## src/rtl/ham_encoder_stream.sv

```systemverilog
// Streaming Hamming encoder; optional overall parity bit via HAM_SECDED_EN.
// Latency: two register stages (S1 holds data, S2 holds codeword); one word per cycle.
// Backpressure: in_ready = !s1_valid || (!s2_valid || out_ready); full stages hold until drained.
module ham_encoder_stream #(
    parameter int M = 4,
    localparam int N = (1 << M) - 1,
    localparam int K = N - M,
`ifdef HAM_SECDED_EN
    localparam int CW = N + 1
`else
    localparam int CW = N
`endif
) (
    input  logic          clk,
    input  logic          rst_n,
    input  logic          in_valid,
    output logic          in_ready,
    input  logic [K-1:0]  in_data,
    output logic          out_valid,
    input  logic          out_ready,
    output logic [CW-1:0] out_code,
    output logic [15:0]   cw_count
);

    // Positions (1-indexed j mapped to bit j-1) whose index has bit i set and
    // which carry data; parity bit i is the XOR of exactly these positions.
    function automatic logic [N-1:0] par_mask(input int i);
        logic [N-1:0] m;
        m = '0;
        for (int j = 1; j <= N; j++) begin
            if ((((j >> i) & 1) != 0) && ((j & (j - 1)) != 0)) begin
                m = m | ({{(N-1){1'b0}}, 1'b1} << (j - 1));
            end
        end
        return m;
    endfunction

    logic          s1_valid;
    logic [K-1:0]  s1_data;
    logic          s2_valid;
    logic [CW-1:0] s2_code;
    logic          s2_adv;

    logic [N-1:0]  dvec;       // data bits in place, parity slots zero
    logic [M-1:0]  par;
    logic [N-1:0]  base_code;  // Hamming codeword without overall parity
    logic [CW-1:0] code_n;

    // Position j: power of two carries parity log2(j); otherwise it carries the
    // data bit whose index is j minus the number of parity slots at or below j.
    for (genvar gj = 1; gj <= N; gj++) begin : g_pos
        if ((gj & (gj - 1)) == 0) begin : g_par_slot
            assign dvec[gj-1]      = 1'b0;
            assign base_code[gj-1] = par[$clog2(gj)];
        end else begin : g_data_slot
            assign dvec[gj-1]      = s1_data[gj - $clog2(gj) - 1];
            assign base_code[gj-1] = dvec[gj-1];
        end
    end

    for (genvar gi = 0; gi < M; gi++) begin : g_parity
        localparam logic [N-1:0] MASK = par_mask(gi);
        assign par[gi] = ^(dvec & MASK);
    end

`ifdef HAM_SECDED_EN
    assign code_n = {^base_code, base_code};
`else
    assign code_n = base_code;
`endif

    assign s2_adv    = !s2_valid || out_ready;
    assign in_ready  = !s1_valid || s2_adv;
    assign out_valid = s2_valid;
    assign out_code  = s2_code;

    // S1: capture an offered word whenever the stage can move; empty otherwise
    always_ff @(posedge clk or negedge rst_n) begin
        if (!rst_n) begin
            s1_valid <= 1'b0;
            s1_data  <= '0;
        end else if (in_ready) begin
            s1_valid <= in_valid;
            if (in_valid) begin
                s1_data <= in_data;
            end
        end
    end

    // S2: register the encoded codeword when the output slot is free or draining
    always_ff @(posedge clk or negedge rst_n) begin
        if (!rst_n) begin
            s2_valid <= 1'b0;
            s2_code  <= '0;
        end else if (s2_adv) begin
            s2_valid <= s1_valid;
            if (s1_valid) begin
                s2_code <= code_n;
            end
        end
    end

    // Delivered-codeword counter, free-running wrap
    always_ff @(posedge clk or negedge rst_n) begin
        if (!rst_n) begin
            cw_count <= 16'h0000;
        end else if (s2_valid && out_ready) begin
            cw_count <= cw_count + 16'd1;
        end
    end

endmodule
```

## config.mk

```make
export PLATFORM = ihp-sg13g2
export DESIGN_NAME = ham_encoder_stream
export DESIGN_NICKNAME = d
export VERILOG_FILES = /design/src/rtl/ham_encoder_stream.sv
export SDC_FILE = /design/constraint.sdc
export NUM_CORES = 1
export LEC_CHECK = 0
export CAP_MARGIN = 20
export CORE_MARGIN = 20
export CORE_UTILIZATION = 45
export CTS_CLUSTER_SIZE = 8
export DETAILED_ROUTE_END_ITERATION = 16
export DONT_BUFFER_PORTS = 1
export GPL_TIMING_DRIVEN = 0
export PLACE_DENSITY_LB_ADDON = 0.08
export SLEW_MARGIN = 20
export SYNTH_ARGS = -nofsm -noshare
export SYNTH_HDL_FRONTEND = slang
export SYNTH_SLANG_ARGS = --single-unit
```

## constraint.sdc

```tcl
create_clock -name clk -period 1.47 [get_ports clk]
set_input_delay 0.294 -clock clk [delete_from_list [all_inputs] [get_ports clk]]
set_output_delay 0.294 -clock clk [all_outputs]
set_load 0.05 [all_outputs]
```

* Word-level counts from Yosys, hierarchy flattened
Cells that the tools add are included.
Word-level totals: input bits 15, bits in read-only memories 0, memory bits (writable) 0, word-level logic and storage cells 17, bits in latches 0, register bits 44, memories 0
Operators by class: divide/modulo/power cells 0, equality and inequality tests 0, multiplexer cells 0, shift-type cells 0, multipliers 0, add/sub/neg operators 1, reductions and logical operators 11, $lt $le $gt $ge 0, bitwise gates (word level) 0
Operator list (number):
- 15-bit XOR reduction | 4
- 16-bit by 1-bit adder with 16-bit output, second input constant | 1
- 2-bit AND reduction | 2
- 1-bit zero test | 2
- 1-bit logical OR | 2
- 1-bit logical AND | 1

* Longest topological paths before layout
Gate-level depths: netlist (run 1).
word-level depth 4, depth in mapped cells 6, mapped depth without buffers 4

* Worst setup path after synthesis (run 1)
OpenSTA, ideal clock, no wires.
kind reg2reg, start reg s2_valid (netlist: out_valid), end reg s1_data[4], stages on the path, launching flop included 5, arrival 1.412 ns, data required time 1.348 ns, slack -0.064 ns, period minus slack after synthesis 1.534 ns, cell sequence dfrbpq_1 -> nand3b_1 -> nand2_1 -> buf_1 -> mux2_1
Between the ends: longest elaborated chain between the ends 4
Ends and longest elaborated chain:
- start, declared | RTL line 40 | logic s2_valid;
- start signal, assigned | RTL line 96 | s2_valid <= s1_valid;
- 1-bit zero test | RTL line 72 | assign s2_adv = !s2_valid || out_ready;
- 1-bit logical OR | RTL line 72
- 1-bit logical OR | RTL line 73 | assign in_ready = !s1_valid || s2_adv;
- named net in_ready | RTL line 17 | output logic in_ready,
- 2-bit AND reduction (no source line)
- end signal, assigned | RTL line 85 | s1_data <= in_data;
- end, declared | RTL line 39 | logic [K-1:0] s1_data;
The timed path passes the listed nets, and every way through them passes these cells. A chain may end at the register's enable or synchronous reset.

* Worst setup path in the final report (run 1)
start reg s2_valid (netlist: out_valid), end reg s1_data[9]
The elaborated chain is that of the path after synthesis.

==> results.yml, run 1 <==
clocking:
  clk_pin_slew_worst_paths_ns: 0.04
  clk_latency_ns: 0.23
  clock-sinks: 44
  cts_max_path_buffers: 2
  numCtsBuffers: 9
  cts_root_buffer: "buf_4"
  cts_tree: "done"
  ctsHoldBuffers: 0
  htreeDepth: 3
timing:
  worst_slew_pin_slew_ns: 0.5264
  finalMaxSlewViolations: 0
  slew_headroom: 0.7901
  final.min_clock_period_ns: 1.398
  fanout_violations: 0
  rsz0062_at_grt: "no"
  tns_ns: 0
  finalClockSkew_ns: 0.005388
  max_freq_mhz: 715.6
  period_share: 0.9507
  final-hold-violation-count: 0
  setup_viol: 0
die:
  start_util: 0.4721
  dieArea_um2: 16150
  dieHeight_um: 127.1
  io-pin-count: 48
  taps: 0
  core-area_um2: 7225
  dieWidth_um: 127.1
  num_rows: 22
yosys:
  yosysUniqueCellTypes: 16
  seq_area_frac_synth: 0.6319
  yosysTopAreaCell: "dfrbpq_1"
  synth.top_cell.area_share: 0.6319
  syn_nets: 154
  ys_warn_count: 1
  synth_comb_area_leader: "XOR/XNOR gates"
  netlist_area_um2: 3411
  muxShareOfSynthArea: 0.1170
  synth_seq_cells: 44
  synth_xor_xnor_area_share: 0.1447
  synth-compound-area-share: 0.01064
  synth-simple-area-share: 0.08723
  netlist_instances: 139
  syn_avg_cell_area_um2: 24.54
  ys_top_cells_by_area: "dfrbpq_1 63%, xnor2_1 12%, mux2_1 12%"
layout:
  final_cell_count_no_fill: 157
  fillCellCount: 400
  ff_latch_area_um2: 2165
  drive_gt1_frac: 0.1338
  antennaDiodeCount: 0
  multi_input_area_um2: 1230
  area_growth_pct: 6.968
  nets: 170
grt:
  grt_max_degree: 45
  grt_pass1_wl_um: 8416
  grt.total_usage: 0.05052
  antenna_found_initial: 0
  grt_pass1_vias: 1158
  grt_overflow: 0
critical_path:
  worst-path-buf-inv: 2
  reg2reg_depth: 5
  cpPeakStageDelay_ns: 0.49
  r2r-start: "out_valid"
  crit_start: "out_valid"
  crit_path_top_delay_cell: "nand3b_1"
  path_common_cell: "buf_8"
  arrival_ns: 1.51
  cp.depth: 5
  path_cells: "nand3b_1 > nand2_2 > buf_8 > buf_8 > mux2_1"
  critPathKind: "flip-flop to flip-flop"
  critPathLaunchType: "flip-flop"
  critical-path-top-delay-family: "simple AND/OR/NAND/NOR gates"
  end_kind: "flip-flop"
  path_max_fanout: 8
  cp.required_ns: 1.59
routing:
  vias: 1013
  firstDrtPassIters: 3
  ant_nets: 0
  wl_per_cell_um: 34.80
  via_per_inst: 6.452
  drt_iter0_markers: 24
  drcViolationCount: 0
  wl_um: 5464
status:
  run_status: "completed"
placed_design:
  dp.cells: 142
  dpl.hpwl_um: 4027
  port_buffers: 0
  gp_congestion: 0.5093
job:
  maxCapViolations: 0
pwr:
  irDropWorstVdd_mv: 14.72
  powerDensity_nw_per_um2: 912.0
  leakage_nw: 243.8
min_path:
  hold_path.class: "input port to asynchronous set/reset pin"
## layer usage
| layer | track usage | vias to the layer above | wire, um |
|---|---|---|---|
| Metal5 | 0 | - | 0 |
| Metal4 | 0 | 0 | 14 |
| Metal3 | 0.08203 | 4 | 2555 |
| Metal2 | 0.1254 | 461 | 2894 |
| Metal1 | - | 548 | - |
## sequential cells by signal, indices dropped and copies added (netlist names)
signal,cells
out_code,15
cw_count,16
out_valid,1
s1_valid,1
s1_data,11
## cell families (layout without fill, tap and decap cells)
| group | count (synthesis) | after routing |
|---|---|---|
| compound gates | 4 | 4 |
| xor+xnor | 34 | 34 |
| buf+inv | 4 | 22 |
| flops | 44 | 44 |
| mux | 22 | 22 |
| simple gates | 31 | 31 |
## area by class of cell
class	instances	area share
buffer	3	0.01094
clock buffer	9	0.03580
clock inverter	4	0.005967
inverter	1	0.001492
multi-input combinational	91	0.3371
sequential	44	0.5932
timing repair buffer	5	0.01542
## per-stage QoR
step / setup slack, ns / instance area [um^2] / total power, mW / utilization / hold slack [ns]
2_1_floorplan: 0.02510 / 3413 / 2.725 / - / 0.2735
3_3_place_gp: -0.1271 / 3413 / 2.824 / 0.4724 / 0.2838
3_5_place_dp: -0.3580 / 3435 / 2.848 / 0.4754 / 0.2917
4_1_cts: 0.002303 / 3623 / 3.349 / 0.5015 / 0.1510
5_1_grt: 0.0003820 / 3649 / 3.464 / 0.5050 / 0.1387
6_report: 0.07248 / 3649 / 3.328 / 0.5050 / 0.1601
## synthesized netlist by cell type (all sizes together)
master / number
nand4: 6
buf: 3
mux2: 22
xor2: 6
o21ai: 4
nand3: 5
nand3b: 1
nand2b: 4
nor4: 1
and4: 2
dfrbpq: 44
nor2: 2
nand2: 10
xnor2: 28
inv: 1
## worst register-to-register path, stage by stage, from the launching register on
cell	delay [ns]
dfrbpq_2	0.30
nand3b_1	0.49
nand2_2	0.14
buf_8	0.11
buf_8	0.09
mux2_1	0.16
## worst paths after layout
check                         endpoint  slack (ns)
setup / recovery            s1_data[9]        0.07
hold reg to reg              out_valid        0.30
max in group asynchronous  out_code[4]        1.28
setup reg to reg            s1_data[9]        0.07
hold / removal             out_code[2]        0.16
min in group clk              s1_valid        0.16
## power breakdown
part / internal [mW] / total, mW / switching (mW)
Clock: 0.233 / 0.493 / 0.260
Combinational: 0.216 / 0.348 / 0.132
Sequential: 1.96 / 2.49 / 0.525
## repair_timing
item | in CTS | in global routing
setup buffers | 1 | 1
setup endpoints to repair | 18 | 16
pin swaps | 3 | 2
gates resized for setup | 5 | 6
## layout by cell type, fill, tap and decap left out, types with 2 or more instances in the layout
master,Yosys,final
and4_1,2,2
buf_8,0,2
xnor2_1,28,28
mux2_1,22,22
nor2_1,2,2
buf_1,2,3
buf_4,0,9
o21ai_1,4,4
xor2_1,6,6
nand2b_1,4,4
dfrbpq_2,0,5
inv_1,1,5
nand4_1,6,6
buf_2,1,3
nand3_1,5,5
nand2_1,10,9
dfrbpq_1,44,39
No activity file was read; power rests on OpenSTA's default activity.
==> inputs of run 2 (changes only) <==
- PLACE_DENSITY_LB_ADDON: 0.08 -> default
- SKIP_CTS_REPAIR_TIMING: default -> 1
==> results.yml, run 2 (same netlist as run 1, synthesis figures left out) <==
min_path:
  hp-start: "in_valid"
  hold_path.class: "input port to flip-flop"
layout:
  largest_reg_flops: 16
  layout_commonest_cell: "dfrbpq_1"
  nets: 170
  antennaDiodeCount: 0
  fin_util: 0.5048
  drive_gt1_frac: 0.1083
  design_area_um2: 3647
  area_growth_pct: 6.915
  regMostFlops: "cw_count"
  fillCellCount: 396
  mostFrequentLayoutCells: "43 x dfrbpq_1, 28 x xnor2_1, 22 x mux2_1"
die:
  io-pin-count: 48
  dieHeight_um: 127.1
  num_rows: 22
  dieArea_um2: 16150
  start_util: 0.4721
  taps: 0
  dieWidth_um: 127.1
  core-area_um2: 7225
clocking:
  cts_max_path_buffers: 2
  cts_root_buffer: "buf_4"
  cts_tree: "done"
  htreeDepth: 3
  clock-sinks: 44
  clk_pin_slew_worst_paths_ns: 0.04
  clk_latency_ns: 0.22
  numCtsBuffers: 9
timing:
  max_freq_mhz: 726.9
  period_share: 0.9358
  finalClockSkew_ns: 0.002635
  finalMaxSlewViolations: 0
  setup_viol: 0
  worst_slew_pin_slew_ns: 0.5344
  slew_headroom: 0.7869
  tns_ns: 0
  hold_slack_ns: 0.1603
  final.min_clock_period_ns: 1.376
  final-hold-violation-count: 0
  fanout_violations: 0
grt:
  grt_pass1_vias: 1151
  grt_overflow: 0
  grt_pass1_wl_um: 8337
  antenna_found_initial: 0
  grt.total_usage: 0.04944
  grt_max_degree: 45
critical_path:
  arrival_ns: 1.48
  path_cells: "nand4_1 > buf_4 > nor4_2 > nand4_1 > xnor2_1"
  crit_start: "cw_count[0]"
  path_max_fanout: 5
  end_kind: "flip-flop"
  cp.required_ns: 1.57
  cpPeakStageDelay_ns: 0.37
  r2r-start: "cw_count[0]"
  path_common_cell: "nand4_1"
  critPathKind: "flip-flop to flip-flop"
  critPathLaunchType: "flip-flop"
  crit_path_top_delay_cell: "dfrbpq_1"
pwr:
  sw_frac_of_total: 0.2750
  power_mw: 3.311
  p_seq_frac: 0.747
  leakage_nw: 242.9
  combPwrFrac: 0.106
  powerDensity_nw_per_um2: 908.0
  irDropWorstVdd_mv: 7.385
  power.internal_mw: 2.401
  clockPowerShare: 0.147
  switchingPower_mw: 0.9106
routing:
  drt_iter0_markers: 38
  vias: 1021
  firstDrtPassIters: 4
  wl_per_cell_um: 34.38
  wl_um: 5397
  ant_nets: 0
  via_per_inst: 6.503
  drcViolationCount: 0
placed_design:
  place_area_um2: 3435
  port_buffers: 0
  gp_congestion: 0.5053
  dpl.hpwl_um: 4041
status:
  run_status: "completed"
job:
  maxCapViolations: 0
## run 2: power by group through the flow
stage	sequential, mW	combinational (mW)	clock (mW)
2_1_floorplan	2.43	0.296	0
3_3_place_gp	2.50	0.325	0
3_5_place_dp	2.51	0.338	0
4_1_cts	2.49	0.339	0.509
5_1_grt	2.52	0.391	0.550
6_report	2.47	0.350	0.487
## run 2: final cells by class
type / instances / area (um^2) / share of cell area
Buffer: 3 / 39.92 / 0.01095
Clock buffer: 9 / 130.6 / 0.03582
Clock inverter: 4 / 21.77 / 0.005970
Inverter: 1 / 5.443 / 0.001493
Multi-Input combinational cell: 91 / 1230 / 0.3373
Sequential cell: 44 / 2157 / 0.5915
Timing Repair Buffer: 5 / 61.69 / 0.01692
## run 2: metal layers
layer   wire (um)  track usage
Metal2       2937       0.1286
Metal3       2456      0.07579
Metal4          3            0
Metal5          0            0
## run 2: stage by stage
stage,setup WS (ns),std cells
2_1_floorplan,0.02510,139
3_3_place_gp,-0.1256,139
3_5_place_dp,-0.3520,142
4_1_cts,-0.3631,155
5_1_grt,-0.003708,157
6_report,0.09438,157
## run 2: path summary, 6_finish.rpt
check	to	slack (ns)	depth (start not counted)
setup / recovery	cw_count[13]	0.09	5
min in group asynchronous	out_code[6]	0.17	0
max in group asynchronous	cw_count[12]	1.27	0
hold reg to reg	out_valid	0.30	1
hold / removal	s1_valid	0.16	1
setup reg to reg	cw_count[13]	0.09	5
## run 2: critical path: cells and delay by family, from the launching register on
family        cells  cell delay [ns]
xor+xnor          1             0.12
simple gates      3             0.63
buf+inv           1             0.12
flops             1             0.37
==> inputs of run 3 (changes only) <==
- CORE_MARGIN: 20 -> 35
- REMOVE_ABC_BUFFERS: default -> 1
==> results.yml, run 3 (same netlist as run 1, synthesis figures left out) <==
status:
  run_status: "completed"
critical_path:
  critPathKind: "flip-flop to flip-flop"
  arrival_ns: 1.48
  reg2reg_depth: 4
  path_max_fanout: 8
  r2r-start: "out_valid"
  rr_endpoint: "s1_data[1]"
  cp.required_ns: 1.58
  end_kind: "flip-flop"
  r2r_setup_slack_ns: 0.10
  critPathLaunchType: "flip-flop"
die:
  dieHeight_um: 157.1
  taps: 0
  num_rows: 22
  dieWidth_um: 157.1
  start_util: 0.4721
  io-pin-count: 48
  core-area_um2: 7225
  dieArea_um2: 24670
routing:
  wl_per_cell_um: 37.94
  via_per_inst: 6.513
  firstDrtPassIters: 4
  vias: 1016
  ant_nets: 0
  wl_um: 5918
  drt_iter0_markers: 57
  drcViolationCount: 0
clocking:
  clock-sinks: 44
  cts_root_buffer: "buf_4"
  cts_max_path_buffers: 2
  htreeDepth: 3
  clk_latency_ns: 0.23
  numCtsBuffers: 9
  clk_pin_slew_worst_paths_ns: 0.04
  cts_tree: "done"
timing:
  final.setup.worst_slack_ns: 0.1015
  final.min_clock_period_ns: 1.369
  period_share: 0.9310
  worst_slew_pin_slew_ns: 0.5540
  finalMaxSlewViolations: 0
  max_freq_mhz: 730.7
  final-hold-violation-count: 0
  finalClockSkew_ns: 0.003931
  setup_viol: 0
  fanout_violations: 0
  slew_headroom: 0.7791
layout:
  largest_reg_flops: 16
  antennaDiodeCount: 0
  design_area_um2: 3609
  regMostFlops: "cw_count"
  ff_latch_area_um2: 2161
  fillCellCount: 394
  area_growth_pct: 5.798
  nets: 169
  mostFrequentLayoutCells: "41 x dfrbpq_1, 28 x xnor2_1, 22 x mux2_1"
  layout_commonest_cell: "dfrbpq_1"
  drive_gt1_frac: 0.1026
  multi_input_area_um2: 1230
pwr:
  irDropWorstVdd_mv: 4.470
  sw_frac_of_total: 0.2766
  powerDensity_nw_per_um2: 918.7
  leakage_nw: 244.5
  combPwrFrac: 0.103
  clockPowerShare: 0.147
  switchingPower_mw: 0.9170
  p_seq_frac: 0.750
  power.internal_mw: 2.398
placed_design:
  place_area_um2: 3417
  dp_slack_ns: -0.4603
  dpl.hpwl_um: 4668
  port_buffers: 0
  gp_congestion: 0.4957
job:
  maxCapViolations: 0
grt:
  grt_max_degree: 45
  grt.total_usage: 0.03419
  grt_pass1_wl_um: 8625
  grt_overflow: 0
  antenna_found_initial: 0
  grt_pass1_vias: 1091
min_path:
  hold_path.class: "input port to flip-flop"
  worstHoldPathCells: 1
  hold_end: "s1_valid"
  hp-start: "in_valid"
## run 3: changes by cell type in the layout (fill, tap and decap cells not counted)
cell and delta:
buf_2 -1, dfrbpq_2 +2, buf_8 -2, buf_1 +2, dfrbpq_1 -2
## run 3: layer usage
layer / vias up / track usage / wire length (um)
Metal4: 0 / 0 / 31
Metal1: 548 / - / -
Metal2: 460 / 0.08451 / 3213
Metal5: - / 0 / 0
Metal3: 8 / 0.05524 / 2673
## run 3: through the flow
step,util,power [mW],instances,hold slack (ns),setup TNS (ns)
after floorplan,-,2.722,136,0.2735,-1.200
after CTS,0.4940,3.347,153,0.1467,-4.312
after global placement,0.4689,2.840,136,0.2804,-4.087
after global routing,0.4995,3.454,156,0.1437,-0.01009
after detailed placement,0.4729,2.860,140,0.3020,-4.093
final,0.4995,3.316,156,0.1578,0
## run 3: worst max-delay path by stage
stage | startpoint | end | slack [ns] | cells past startpoint
floorplan | out_valid | s1_data[4] | -0.11 | 3
global placement | out_valid | s1_data[8] | -0.37 | 3
detailed placement | out_valid | s1_data[1] | -0.46 | 4
CTS | out_valid | s1_data[1] | -0.48 | 4
global route | out_valid | s1_data[1] | -0.006 | 4
finish | out_valid | s1_data[1] | 0.10 | 4
## run 3: cell type report
class	instances	area share
flip-flops and latches	44	0.5988
multi-input cells	91	0.3409
clock buffers	9	0.03620
repair buffers	7	0.01659
clock inverters	4	0.006033
inverters	1	0.001508
## run 3: power by group through the flow
stage               clock network (mW)  logic, mW  registers [mW]
floorplan                            0      0.294            2.43
global placement                     0      0.326            2.51
detailed placement                   0      0.336            2.52
CTS                              0.503      0.338            2.51
global route                     0.547      0.377            2.53
finish                           0.486      0.343            2.49
## run 3: worst max-delay path, stage by stage (launching register included)
cell      delay, ns
dfrbpq_2       0.29
nand3b_1       0.51
nand2_2        0.11
buf_4          0.16
mux2_1         0.18
